[config.mk]
export PLATFORM = ihp-sg13g2
export DESIGN_NAME = clk_div_multi_flat
export DESIGN_NICKNAME = d
export VERILOG_FILES = /design/src/rtl/clk_div_multi_if.sv /design/src/rtl/clk_div_multi.sv /design/src/flat_wrapper.sv
export SDC_FILE = /design/constraint.sdc
export NUM_CORES = 1
export LEC_CHECK = 0
export ABC_AREA = 1
export BUFFER_PORTS_ARGS = -buffer_cell sg13g2_buf_2
export CAP_MARGIN = 5
export CORE_ASPECT_RATIO = 1.2
export CORE_UTILIZATION = 55
export CTS_CLUSTER_DIAMETER = 80
export CTS_CLUSTER_SIZE = 8
export DETAILED_ROUTE_END_ITERATION = 6
export GPL_ROUTABILITY_DRIVEN = 0
export MAX_ROUTING_LAYER = Metal4
export PLACE_DENSITY_LB_ADDON = 0.15
export SETUP_SLACK_MARGIN = 0.5
export SLEW_MARGIN = 20
export SYNTH_ARGS = -nofsm -noshare
export SYNTH_HDL_FRONTEND = slang
export SYNTH_SLANG_ARGS = --single-unit
export TNS_END_PERCENT = 1
[constraint.sdc]
create_clock -name clk_in -period 3.3 [get_ports clk_in]
set_input_delay 0.495 -clock clk_in [delete_from_list [all_inputs] [get_ports clk_in]]
set_output_delay 0.495 -clock clk_in [all_outputs]
set_load 0.03 [all_outputs]
[src/rtl/clk_div_multi_if.sv]
// Control and output bundle for the multi-channel clock divider.
// The master side configures the channels; the slave side is the divider.
interface clk_div_multi_if #(
    parameter int WIDTH    = 24,
    parameter int CHANNELS = 2,
    parameter int SEL_W    = 1
);
    logic [CHANNELS-1:0] en;
    logic                load;
    logic [SEL_W-1:0]    ch_sel;
    logic [WIDTH-1:0]    div_in;
    logic [WIDTH-1:0]    high_in;
    logic [CHANNELS-1:0] clk_out;
    logic [CHANNELS-1:0] tick;

    modport master (
        output en, load, ch_sel, div_in, high_in,
        input  clk_out, tick
    );

    modport slave (
        input  en, load, ch_sel, div_in, high_in,
        output clk_out, tick
    );
endinterface

[src/rtl/clk_div_multi.sv]
// Independent programmable clock dividers with shadowed (period, high-time) pairs
// that take effect only at a period boundary, when disabled, or when the period is degenerate.
module clk_div_multi #(
    parameter int               WIDTH        = 24,
    parameter int               CHANNELS     = 2,
    parameter int               SEL_W        = 1,
    parameter logic [WIDTH-1:0] DEFAULT_DIV  = WIDTH'(24'd12_000_000),
    parameter logic [WIDTH-1:0] DEFAULT_HIGH = WIDTH'(24'd6_000_000)
) (
    input  logic           clk_in,
    input  logic           rst,
    clk_div_multi_if.slave bus
);

    logic [CHANNELS-1:0] clk_out_vec;
    logic [CHANNELS-1:0] tick_vec;

    generate
        for (genvar gi = 0; gi < CHANNELS; gi++) begin : g_ch
            logic [WIDTH-1:0] cnt_q, cnt_d;
            logic [WIDTH-1:0] act_div_q, act_div_d;
            logic [WIDTH-1:0] act_high_q, act_high_d;
            logic [WIDTH-1:0] shd_div_q, shd_div_d;
            logic [WIDTH-1:0] shd_high_q, shd_high_d;
            logic             pend_q, pend_d;
            logic             clk_out_q, clk_out_d;
            logic             tick_q, tick_d;
            logic             load_hit;
            logic             pend_eff;
            logic             short_p;
            logic             wrap;
            logic             apply;

            always_comb begin
                // A load on this very edge counts as already pending so it can apply immediately.
                load_hit   = bus.load && (bus.ch_sel == SEL_W'(gi));
                shd_div_d  = load_hit ? bus.div_in  : shd_div_q;
                shd_high_d = load_hit ? bus.high_in : shd_high_q;
                pend_eff   = pend_q || load_hit;

                short_p = (act_div_q < WIDTH'(2));
                wrap    = (cnt_q == act_div_q - WIDTH'(1));
                apply   = pend_eff && (!bus.en[gi] || short_p || wrap);

                act_div_d  = apply ? shd_div_d  : act_div_q;
                act_high_d = apply ? shd_high_d : act_high_q;
                pend_d     = pend_eff && !apply;

                cnt_d     = '0;
                clk_out_d = 1'b0;
                tick_d    = 1'b0;
                if (bus.en[gi] && !short_p) begin
                    cnt_d     = wrap ? '0 : cnt_q + WIDTH'(1);
                    clk_out_d = (cnt_q < act_high_q);
                    tick_d    = wrap;
                end
            end

            always_ff @(posedge clk_in or negedge rst) begin
                if (!rst) begin
                    cnt_q      <= '0;
                    act_div_q  <= DEFAULT_DIV;
                    act_high_q <= DEFAULT_HIGH;
                    shd_div_q  <= DEFAULT_DIV;
                    shd_high_q <= DEFAULT_HIGH;
                    pend_q     <= 1'b0;
                    clk_out_q  <= 1'b0;
                    tick_q     <= 1'b0;
                end else begin
                    cnt_q      <= cnt_d;
                    act_div_q  <= act_div_d;
                    act_high_q <= act_high_d;
                    shd_div_q  <= shd_div_d;
                    shd_high_q <= shd_high_d;
                    pend_q     <= pend_d;
                    clk_out_q  <= clk_out_d;
                    tick_q     <= tick_d;
                end
            end

            assign clk_out_vec[gi] = clk_out_q;
            assign tick_vec[gi]    = tick_q;
        end
    endgenerate

    assign bus.clk_out = clk_out_vec;
    assign bus.tick    = tick_vec;

endmodule

[src/flat_wrapper.sv]
// flat-port wrapper written by rule: the top's interface ports become plain ports
module clk_div_multi_flat 
#(
    parameter int               WIDTH        = 24,
    parameter int               CHANNELS     = 2,
    parameter int               SEL_W        = 1,
    parameter logic [WIDTH-1:0] DEFAULT_DIV  = WIDTH'(24'd12_000_000),
    parameter logic [WIDTH-1:0] DEFAULT_HIGH = WIDTH'(24'd6_000_000)
)
  (clk_in, rst, bus_en, bus_load, bus_ch_sel, bus_div_in, bus_high_in, bus_clk_out, bus_tick);
  clk_div_multi_if #(.WIDTH(WIDTH), .CHANNELS(CHANNELS), .SEL_W(SEL_W)) bus_i ();
  input  logic clk_in;
  input  logic rst;
  input wire logic [$bits(bus_i.en)-1:0] bus_en;
  input wire logic [$bits(bus_i.load)-1:0] bus_load;
  input wire logic [$bits(bus_i.ch_sel)-1:0] bus_ch_sel;
  input wire logic [$bits(bus_i.div_in)-1:0] bus_div_in;
  input wire logic [$bits(bus_i.high_in)-1:0] bus_high_in;
  output wire logic [$bits(bus_i.clk_out)-1:0] bus_clk_out;
  output wire logic [$bits(bus_i.tick)-1:0] bus_tick;
  assign bus_i.en = bus_en;
  assign bus_i.load = bus_load;
  assign bus_i.ch_sel = bus_ch_sel;
  assign bus_i.div_in = bus_div_in;
  assign bus_i.high_in = bus_high_in;
  assign bus_clk_out = bus_i.clk_out;
  assign bus_tick = bus_i.tick;
  clk_div_multi #(.WIDTH(WIDTH), .CHANNELS(CHANNELS), .SEL_W(SEL_W), .DEFAULT_DIV(DEFAULT_DIV), .DEFAULT_HIGH(DEFAULT_HIGH)) u_core (.clk_in(clk_in), .rst(rst), .bus(bus_i));
endmodule
==> results of run 1 <==
==> synthesized netlist by cell type, drive strengths merged <==
cell type,n
nand2,430
dfrbpq,246
inv,151
nand3,150
nor2,125
o21ai,118
buf,71
nor3,65
xnor2,41
nand2b,29
a22oi,19
nand4,19
a21oi,16
nor2b,14
nor4,12
and2,4
xor2,4
nand3b,3
a21o,2
or2,2
a221oi,1
or4,1
==> worst max-delay path, cell delays in order (launching register included) <==
cell	delay, ps
dfrbpq_2	190
nor2_2	100
nand4_1	220
nor2_2	110
nand4_1	180
nor3_2	160
nand4_1	210
nor3_2	190
nand4_1	180
buf_2	120
nand2_1	40
xnor2_1	90
nor3_2	120
nand3_1	140
nand2_2	130
nand2_2	120
buf_1	190
nand2_1	70
nand2_1	50
==> report_power, final <==
| part | internal [W] | switching, W |
|---|---|---|
| Clock | 0.00161 | 0.000848 |
| Combinational | 0.000333 | 0.000491 |
| Sequential | 0.00452 | 0.000193 |
| Total | 0.00646 | 0.00153 |
==> cells by family (layout without fill, tap and decap cells) <==
kind of cell | after synthesis | after routing | synth area share (%)
AO/OA/AOI/OAI | 156 | 156 | 6.43
AND/OR/NAND/NOR | 854 | 854 | 30.7
XOR/XNOR | 45 | 45 | 2.87
buffers and inverters | 222 | 410 | 6.99
flip-flops | 246 | 246 | 53.0
==> worst max path at each step <==
stage,from,endpoint,slack (ps),cells past startpoint
2_1_floorplan,u_core.g_ch[1].act_div_q[1]$_DFFE_PN0P_,u_core.g_ch[1].act_high_q[15]$_DFFE_PN1P_,960,24
3_3_place_gp,u_core.g_ch[1].act_div_q[1]$_DFFE_PN0P_,u_core.g_ch[1].act_div_q[6]$_DFFE_PN0P_,520,23
3_5_place_dp,u_core.g_ch[1].act_div_q[1]$_DFFE_PN0P_,u_core.g_ch[1].act_div_q[14]$_DFFE_PN0P_,390,23
4_1_cts,u_core.g_ch[0].act_div_q[1]$_DFFE_PN0P_,u_core.g_ch[0].act_high_q[0]$_DFFE_PN0P_,470,18
5_1_grt,u_core.g_ch[0].act_div_q[0]$_DFFE_PN0P_,u_core.g_ch[0].act_high_q[7]$_DFFE_PN1P_,380,18
6_report,u_core.g_ch[0].act_div_q[0]$_DFFE_PN0P_,u_core.g_ch[0].act_high_q[18]$_DFFE_PN0P_,560,18
==> what timing repair did <==
item	CTS	global route
setup buffers	6	28
gates resized for setup	2	38
endpoints found under the setup margin	92	145
pin swaps	3	15
==> registers in the layout, summed over array words and instances, names as in the netlist <==
register / cells
u_core.g_ch.act_high_q: 48
u_core.g_ch.shd_high_q: 48
u_core.g_ch.shd_div_q: 48
u_core.g_ch.pend_q: 2
u_core.g_ch.tick_q: 2
u_core.g_ch.cnt_q: 48
u_core.g_ch.clk_out_q: 2
u_core.g_ch.act_div_q: 48
==> per-stage QoR <==
stage	worst slack (ps)	std cells	instance area [µm²]	hold WS, ps	util [%]
after floorplan	961	1523	22700	265	-
after global placement	521	1635	23400	278	57.6
after detailed placement	395	1635	23400	285	57.6
after CTS	471	1683	25100	292	61.9
after global routing	377	1711	25400	309	62.6
final	556	1711	25400	290	62.6
==> area by class of cell <==
type                       count  area [µm²]  share of cell area (%)
timing repair buffer         217        1770                    6.96
multi-input combinational   1055        9130                    35.9
sequential                   246       12100                    47.4
inverter                     151         824                    3.24
clock buffer                  41        1660                    6.54
clock inverter                 1        7.26                  0.0285
==> metal layers <==
metal | up-vias | share of wire, % | track usage [%]
Metal5 | - | 0 | -
Metal4 | 0 | 2.7 | 0
Metal3 | 194 | 39 | 13.1
Metal2 | 4543 | 59 | 25.4
Metal1 | 5486 | - | -
==> flow_summary.toml, run 1 <==
[setup_path]
crit_type = "register to register"
reg2reg_setup_slack_ps = 560
r2r-end = "u_core.g_ch[0].act_high_q[18]$_DFFE_PN0P_"
critPathRequiredTime_ps = 3470
cp-end-kind = "register"
cp.arrival_ps = 2920
r2r_start = "u_core.g_ch[0].act_div_q[0]$_DFFE_PN0P_"
cp_max_fo = 8
r2r_cells = 18
crit_path_start_kind = "register"

[yosys]
yosys_warnings = 1
ys_seq_area_share_pct = 53.0
synth.avg_cell_area_um2 = 14.9
synthesis.nets = 1577
yosysUniqueCellTypes = 30
syn_area_um2 = 22700
synthTopCellsByArea = "dfrbpq_1, nand2_1, nand3_1, o21ai_1, inv_1"
netlist_instances = 1523
yosys.area.top_type = "dfrbpq_1"
synth-seq-cells = 246
synth_top_area_share_pct = 53.0

[grt]
antenna_found_initial = 0
grt_pass1_vias = 9870
grt_max_degree = 9
track_usage_pct = 12.8
overflow = 0
grt_pass1_wl_mm = 63.2

[die]
tapCellCount = 0
die-area_um2 = 56900
num_io_pins = 58
core_area_um2 = 40600
die_y_um = 258
rows = 58
die_w_um = 221
start_util_pct = 56.0

[sta]
final_max_slew_viol_count = 0
setup_violations = 0
finalClockSkew_ps = 5.92
rsz0062_at_grt = "true"
relSlewSlack_pct = 89.9
period_needed_ps = 2740
fanout_violations = 0
timing.fmax_mhz = 364
worstMarginPinSlew_ps = 254
period_share_pct = 83.2
finalHoldViolCount = 0
setup-tns-final_ps = 0

[cts]
numCtsBuffers = 40
cts_tree = "built"
clk_pin_slew_worst_paths_ps = 20
htree_levels = 3
cts_root_buf = "buf_8"
clk_latency_ps = 290
postCtsHoldBufs = 0
cts_max_path_buffers = 3
clock_sinks = 246

[route]
drt-initial-drc-count = 560
postRouteAntennaNets = 0
wl_metal3_mm = 15.5
wl_metal2_mm = 23.4
drtPass1Iterations = 4
post_drt_wl_per_cell_um = 23.3
route.metal4.wl_mm = 1.09
finalWirelength_mm = 39.9
via_per_inst = 5.97
drc = 0
dr_total_vias = 10223

[place]
dp_hpwl_mm = 31.4
port_buffers = 57

[finish]
drive_gt1_share_pct = 10.7
final_common_cell = "nand2_1"
diodes = 0
final_nets = 1765
areaGrowthSynthToFinish_pct = 11.9
fillerInstances = 2111
final_cell_mix = "nand2_1, dfrbpq_1, inv_1, nand3_1, buf_1"

[worst_hold_path]
worstHoldPathCells = 2
min_to = "u_core.g_ch[1].act_high_q[14]$_DFFE_PN0P_"
worstHoldStart = "u_core.g_ch[1].act_high_q[14]$_DFFE_PN0P_"
hold_class = "register to register"

[power]
power_density_nw_per_um2 = 314
total_power_w = 0.00799
p_leak_nw = 1090
max-vdd-ir-drop_v = 0.00619

[flow_run]
maxCapViolCount = 0

[outcome]
status = "completed"
(Power assumes the default switching activity.)
==> run 2, diff against run 1 <==
--- a/config.mk
+++ b/config.mk
@@ -5,7 +5,7 @@
 export SDC_FILE = /design/constraint.sdc
 export NUM_CORES = 1
 export LEC_CHECK = 0
-export ABC_AREA = 1
+export ABC_AREA = 0
 export BUFFER_PORTS_ARGS = -buffer_cell sg13g2_buf_2
 export CAP_MARGIN = 5
 export CORE_ASPECT_RATIO = 1.2
==> constraint.sdc (replaced) <==
create_clock -name clk_in -period 2.6 [get_ports clk_in]
set_input_delay 0.39 -clock clk_in [delete_from_list [all_inputs] [get_ports clk_in]]
set_output_delay 0.39 -clock clk_in [all_outputs]
set_load 0.03 [all_outputs]
==> flow_summary.toml, run 2 <==
[power]
max-vdd-ir-drop_v = 0.0184
p_leak_nw = 1300
power_density_nw_per_um2 = 369
total_power_w = 0.0104

[finish]
diodes = 0
final_common_cell = "dfrbpq_1"
areaGrowthSynthToFinish_pct = 8.89
drive_gt1_share_pct = 9.62
final_nets = 1779
final_util_pct = 60.8
final_cell_mix = "dfrbpq_1, nor2_1, buf_1, o21ai_1, nand2_1"
fillerInstances = 2331

[route]
finalWirelength_mm = 50.0
drtPass1Iterations = 5
dr_total_vias = 11508
via_per_inst = 6.67
post_drt_wl_per_cell_um = 28.9
postRouteAntennaNets = 0
wl_metal2_mm = 28.0
drc = 0
drt-initial-drc-count = 663
route.metal4.wl_mm = 1.85
wl_metal3_mm = 20.1

[yosys]
yosys_warnings = 1
ys_seq_area_share_pct = 46.7
synth.most_common_cell = "dfrbpq_1"
syn_area_um2 = 25800
synth-seq-cells = 246
synthesis.nets = 1629
synth.avg_cell_area_um2 = 16.4
netlist_instances = 1575
yosys.area.top_type = "dfrbpq_1"
synthTopCellsByArea = "dfrbpq_1, mux2_1, nor2_1, o21ai_1, nand2_1"
yosysUniqueCellTypes = 38
synth_ff_type = "dfrbpq_1"
synth_top_area_share_pct = 46.7
synth_commonest_cells = "dfrbpq_1, nor2_1, o21ai_1"

[die]
die-area_um2 = 63400
tapCellCount = 0
start_util_pct = 55.9
die_y_um = 272
core_area_um2 = 46200
die_w_um = 233
rows = 62
num_io_pins = 58

[sta]
relSlewSlack_pct = 77.7
final_max_slew_viol_count = 0
setup-tns-final_ps = 0
worstMarginPinSlew_ps = 559
finalClockSkew_ps = 11.1
period_share_pct = 80.1
period_needed_ps = 2080
finalHoldViolCount = 0
fanout_violations = 0
rsz0062_at_grt = "true"
timing.fmax_mhz = 480
setup_violations = 0

[grt]
track_usage_pct = 14.2
grt_pass1_vias = 11265
antenna_found_initial = 0
grt_pass1_wl_mm = 76.7
grt_max_degree = 9
overflow = 0

[cts]
clk_latency_ps = 290
cts_tree = "built"
htree_levels = 3
clock_sinks = 246
clk_pin_slew_worst_paths_ps = 30
postCtsHoldBufs = 0
cts_max_path_buffers = 3
cts_root_buf = "buf_8"
numCtsBuffers = 40

[setup_path]
crit_cells = 11
r2r_start = "u_core.g_ch[0].act_div_q[1]$_DFFE_PN0P_"
cp.arrival_ps = 2250
crit_slowest_cell = "dfrbpq_1"
cp-end-kind = "register"
cp_max_fo = 8
reg2reg_setup_slack_ps = 520
cpLargestDelayFamily = "simple AND/OR/NAND/NOR gates"
cp_slowest_stage_delay_ps = 240
r2r-end = "u_core.g_ch[0].act_div_q[7]$_DFFE_PN0P_"
critPathRequiredTime_ps = 2770
critPathBufInv = 3
critPathMostFrequentCell = "and4_2"
r2r_cells = 11
worstPathCellList = "nor4_2 > and4_2 > buf_1 > nand3_1 > a22oi_1 > and4_2 > nand4_1 > a21oi_2 > buf_8 > buf_2 > mux2_1"
crit_path_start_kind = "register"
startpoint = "u_core.g_ch[0].act_div_q[1]$_DFFE_PN0P_"
crit_end = "u_core.g_ch[0].act_div_q[7]$_DFFE_PN0P_"
crit_type = "register to register"

[place]
dp_hpwl_mm = 38.8
port_buffers = 57

[flow_run]
maxCapViolCount = 0

[worst_hold_path]
hold_class = "input port to register"

[outcome]
status = "completed"
-- run 2: cell count changes after synthesis, moves of 17 or more --
cell     change
buf_1       +42
mux2_1     +109
nor2b_1     +17
inv_1       -71
xor2_1      +42
a22oi_1     +46
nor2_1      +78
nand2_1    -277
and3_1      +55
nand2_2     -25
buf_2       +22
nand3_1    -108
xnor2_1     +20
-- run 2: area by class of cell --
type	instances	area (µm²)	area share [%]
clock buffers	41	1660	5.92
clock inverters	2	10.9	0.0387
inverters	79	432	1.54
multi-input cells	1110	11900	42.3
flip-flops and latches	246	12100	42.9
repair buffers	248	2080	7.38
-- run 2: worst reg2reg max path: stages, from the launching register on --
cell      delay (ps)
dfrbpq_1         240
nor4_2           190
and4_2           240
buf_1            100
nand3_1          130
a22oi_1          110
and4_2           190
nand4_1          160
a21oi_2          160
buf_8            120
buf_2            140
mux2_1           180
-- run 2: timing repair --
action | 4_1_cts | 5_1_grt
pin swaps | 8 | 10
setup endpoints to repair | 117 | 129
cloned | 0 | 0
setup buffers | 13 | 6
gates resized for setup | 6 | 26
-- run 2: through the flow --
stage	cell area (µm²)	hold WS, ps	worst slack (ps)	instances
after floorplan	25800	270	627	1575
after global placement	26200	290	353	1664
after detailed placement	26200	287	291	1664
after CTS	28000	259	486	1720
after global routing	28100	262	443	1726
final	28100	281	519	1726
-- run 2: cell families (layout without fill, tap and decap cells) --
kind of cell,count (synthesis),in the layout,share of synthesized area [%]
xor gates and xnor gates,107,107,6.01
buffers and inverters,219,370,7.43
and+or+nand+nor,649,649,22.7
AOI/OAI and AO/OA,244,244,9.36
muxes,110,110,7.81
DFF,246,246,46.7
-- run 2: layer usage --
layer | part of all wire, % | track usage, %
Metal3 | 40 | 14.7
Metal5 | 0 | -
Metal2 | 56 | 27.7
Metal4 | 3.7 | 0.0556
-- run 2: worst min path at each step --
| stage | start | endpoint | slack, ps | depth (start not counted) |
|---|---|---|---|---|
| final | bus_high_in[16] | u_core.g_ch[0].shd_high_q[16]$_DFF_PN1_ | 280 | 2 |
| after global routing | bus_high_in[8] | u_core.g_ch[0].shd_high_q[8]$_DFF_PN1_ | 260 | 2 |
| after CTS | bus_high_in[16] | u_core.g_ch[0].shd_high_q[16]$_DFF_PN1_ | 260 | 2 |
| after detailed placement | u_core.g_ch[0].shd_high_q[7]$_DFF_PN1_ | u_core.g_ch[0].shd_high_q[7]$_DFF_PN1_ | 290 | 2 |
| after global placement | u_core.g_ch[0].shd_high_q[15]$_DFF_PN1_ | u_core.g_ch[0].shd_high_q[15]$_DFF_PN1_ | 290 | 2 |
| after floorplan | u_core.g_ch[0].shd_div_q[11]$_DFF_PN1_ | u_core.g_ch[0].shd_div_q[11]$_DFF_PN1_ | 270 | 2 |
-- run 2: power breakdown --
part,switching [W],internal (W)
Combinational,0.000670,0.000579
Clock,0.00111,0.00204
Sequential,0.000264,0.00572
Total,0.00204,0.00834
==> run 3, diff against run 2 <==
==> constraint.sdc (replaced) <==
create_clock -name clk_in -period 1.65 [get_ports clk_in]
set_input_delay 0.2475 -clock clk_in [delete_from_list [all_inputs] [get_ports clk_in]]
set_output_delay 0.2475 -clock clk_in [all_outputs]
set_load 0.03 [all_outputs]
==> flow_summary.toml, run 3 (synthesized netlist as in run 2, its figures left out) <==
[sta]
timing.fmax_mhz = 531
rsz0062_at_grt = "true"
period_share_pct = 114
finalWorstSetupSlack_ps = -233
setup_violations = 145
fanout_violations = 0
final_max_slew_viol_count = 0
finalHoldViolCount = 0
worstMarginPinSlew_ps = 279
period_needed_ps = 1880
relSlewSlack_pct = 88.9
finalClockSkew_ps = 6.23
fin_hold_ws_ps = 139

[die]
num_io_pins = 58
tapCellCount = 0
die_w_um = 233
core_area_um2 = 46200
die-area_um2 = 63400
rows = 62
die_y_um = 272
start_util_pct = 55.9

[cts]
clk_latency_ps = 290
clock_sinks = 246
cts_tree = "built"
cts_max_path_buffers = 3
htree_levels = 3
clk_pin_slew_worst_paths_ps = 20
cts_root_buf = "buf_8"
postCtsHoldBufs = 0
numCtsBuffers = 40

[finish]
diodes = 0
final_common_cell = "buf_1"
areaGrowthSynthToFinish_pct = 18.6
fillerInstances = 2248
final_util_pct = 66.3
final_cell_mix = "buf_1, dfrbpq_1, nor2_1, o21ai_1, nand2_1"
final_nets = 1985
drive_gt1_share_pct = 12.9
multi_input_area_um2 = 12000
seq_area_um2 = 12100

[grt]
antenna_found_initial = 0
grt_pass1_wl_mm = 83.3
overflow = 0
track_usage_pct = 15.4
grt_max_degree = 9
grt_pass1_vias = 12192

[route]
post_drt_wl_per_cell_um = 27.8
via_per_inst = 6.43
drtPass1Iterations = 5
drt-initial-drc-count = 747
drc = 0
postRouteAntennaNets = 0
finalWirelength_mm = 53.7
dr_total_vias = 12421

[setup_path]
cp_max_fo = 8
r2r_cells = 11
cp.arrival_ps = 2050
cp-end-kind = "register"
r2r_start = "u_core.g_ch[0].act_div_q[2]$_DFFE_PN0P_"
critPathBufInv = 3
cpLargestDelayFamily = "simple AND/OR/NAND/NOR gates"
critPathRequiredTime_ps = 1820
reg2reg_setup_slack_ps = -230
crit_slowest_cell = "mux2_1"
crit_path_start_kind = "register"
worstPathCellList = "nor4_2 > buf_2 > nand4_1 > nor2_1 > mux2_1 > nor4_2 > nand4_1 > a21oi_2 > buf_8 > buf_16 > mux2_1"
cp_slowest_stage_delay_ps = 200
crit_type = "register to register"
r2r-end = "u_core.g_ch[0].act_div_q[8]$_DFFE_PN1P_"

[flow_run]
maxCapViolCount = 0

[power]
power_frac_seq_pct = 55.7
pwr-share-comb_pct = 14.7
power_density_nw_per_um2 = 545
p_sw_w = 0.00332
swShare_pct = 19.9
p_leak_nw = 1190
total_power_w = 0.0167
max-vdd-ir-drop_v = 0.0148
clockPowerShare_pct = 29.6
power.internal_w = 0.0134

[worst_hold_path]
hold_class = "input port to register"
worstHoldStart = "bus_high_in[8]"
min_to = "u_core.g_ch[0].shd_high_q[8]$_DFF_PN1_"
worstHoldPathCells = 2

[place]
port_buffers = 57
dp_hpwl_mm = 42.4
pre_cts_ws_ps = -317

[outcome]
status = "complete, but fails checks"
violations = "setup timing"
## run 3: worst max-delay path by stage
stage | start | end | cells after the start
2_1_floorplan | u_core.g_ch[0].act_div_q[2]$_DFFE_PN0P_ | u_core.g_ch[0].act_high_q[20]$_DFFE_PN1P_ | 13
3_3_place_gp | u_core.g_ch[1].act_div_q[2]$_DFFE_PN0P_ | u_core.g_ch[1].act_div_q[4]$_DFFE_PN0P_ | 12
3_5_place_dp | u_core.g_ch[1].act_div_q[2]$_DFFE_PN0P_ | u_core.g_ch[1].act_div_q[9]$_DFFE_PN1P_ | 12
4_1_cts | u_core.g_ch[0].act_div_q[2]$_DFFE_PN0P_ | u_core.g_ch[0].act_div_q[8]$_DFFE_PN1P_ | 10
5_1_grt | u_core.g_ch[0].act_div_q[2]$_DFFE_PN0P_ | u_core.g_ch[0].act_div_q[8]$_DFFE_PN1P_ | 11
6_report | u_core.g_ch[0].act_div_q[2]$_DFFE_PN0P_ | u_core.g_ch[0].act_div_q[8]$_DFFE_PN1P_ | 11
## run 3: power by group through the flow
stage                     registers (W)  logic (W)  clock network [W]
after global placement          0.00934    0.00230                  0
after floorplan                 0.00928    0.00162                  0
after CTS                       0.00931    0.00242            0.00497
final                           0.00930    0.00246            0.00494
after global routing            0.00936    0.00270            0.00519
after detailed placement        0.00936    0.00237                  0
## run 3: timing repair
| item | 4_1_cts | 5_1_grt |
|---|---|---|
| setup buffers | 7 | 0 |
| endpoints found under the setup margin | 150 | 150 |
| resized for setup | 54 | 26 |
| pin swaps | 36 | 16 |
| gates cloned | 0 | 0 |
## run 3: per-layer routing
layer,track usage (%),vias up,wire length [µm]
Metal1,-,6312,-
Metal5,-,-,0
Metal3,15.1,385,20600
Metal2,30.8,5724,30500
Metal4,0.515,0,2610
## run 3: area by class of cell
type                       instances  area share, %
clock inverter                     2         0.0355
inverter                          79           1.42
clock buffer                      41           5.43
sequential                       246           39.4
multi-input combinational       1110           39.2
timing repair buffer             454           14.5
## run 3: worst register-to-register path: stages (launching register included)
cell and delay (ps):
dfrbpq_2 180, nor4_2 160, buf_2 120, nand4_1 140
nor2_1 100, mux2_1 200, nor4_2 150, nand4_1 180
a21oi_2 140, buf_8 140, buf_16 90, mux2_1 160
## run 3: per-stage QoR
| step | instance area (µm²) | setup TNS, ps | instances |
|---|---|---|---|
| floorplan | 25800 | -17530 | 1575 |
| global placement | 28300 | -25150 | 1882 |
| detailed placement | 28300 | -30480 | 1882 |
| CTS | 30400 | -21010 | 1932 |
| global route | 30600 | -41270 | 1932 |
| finish | 30600 | -21410 | 1932 |
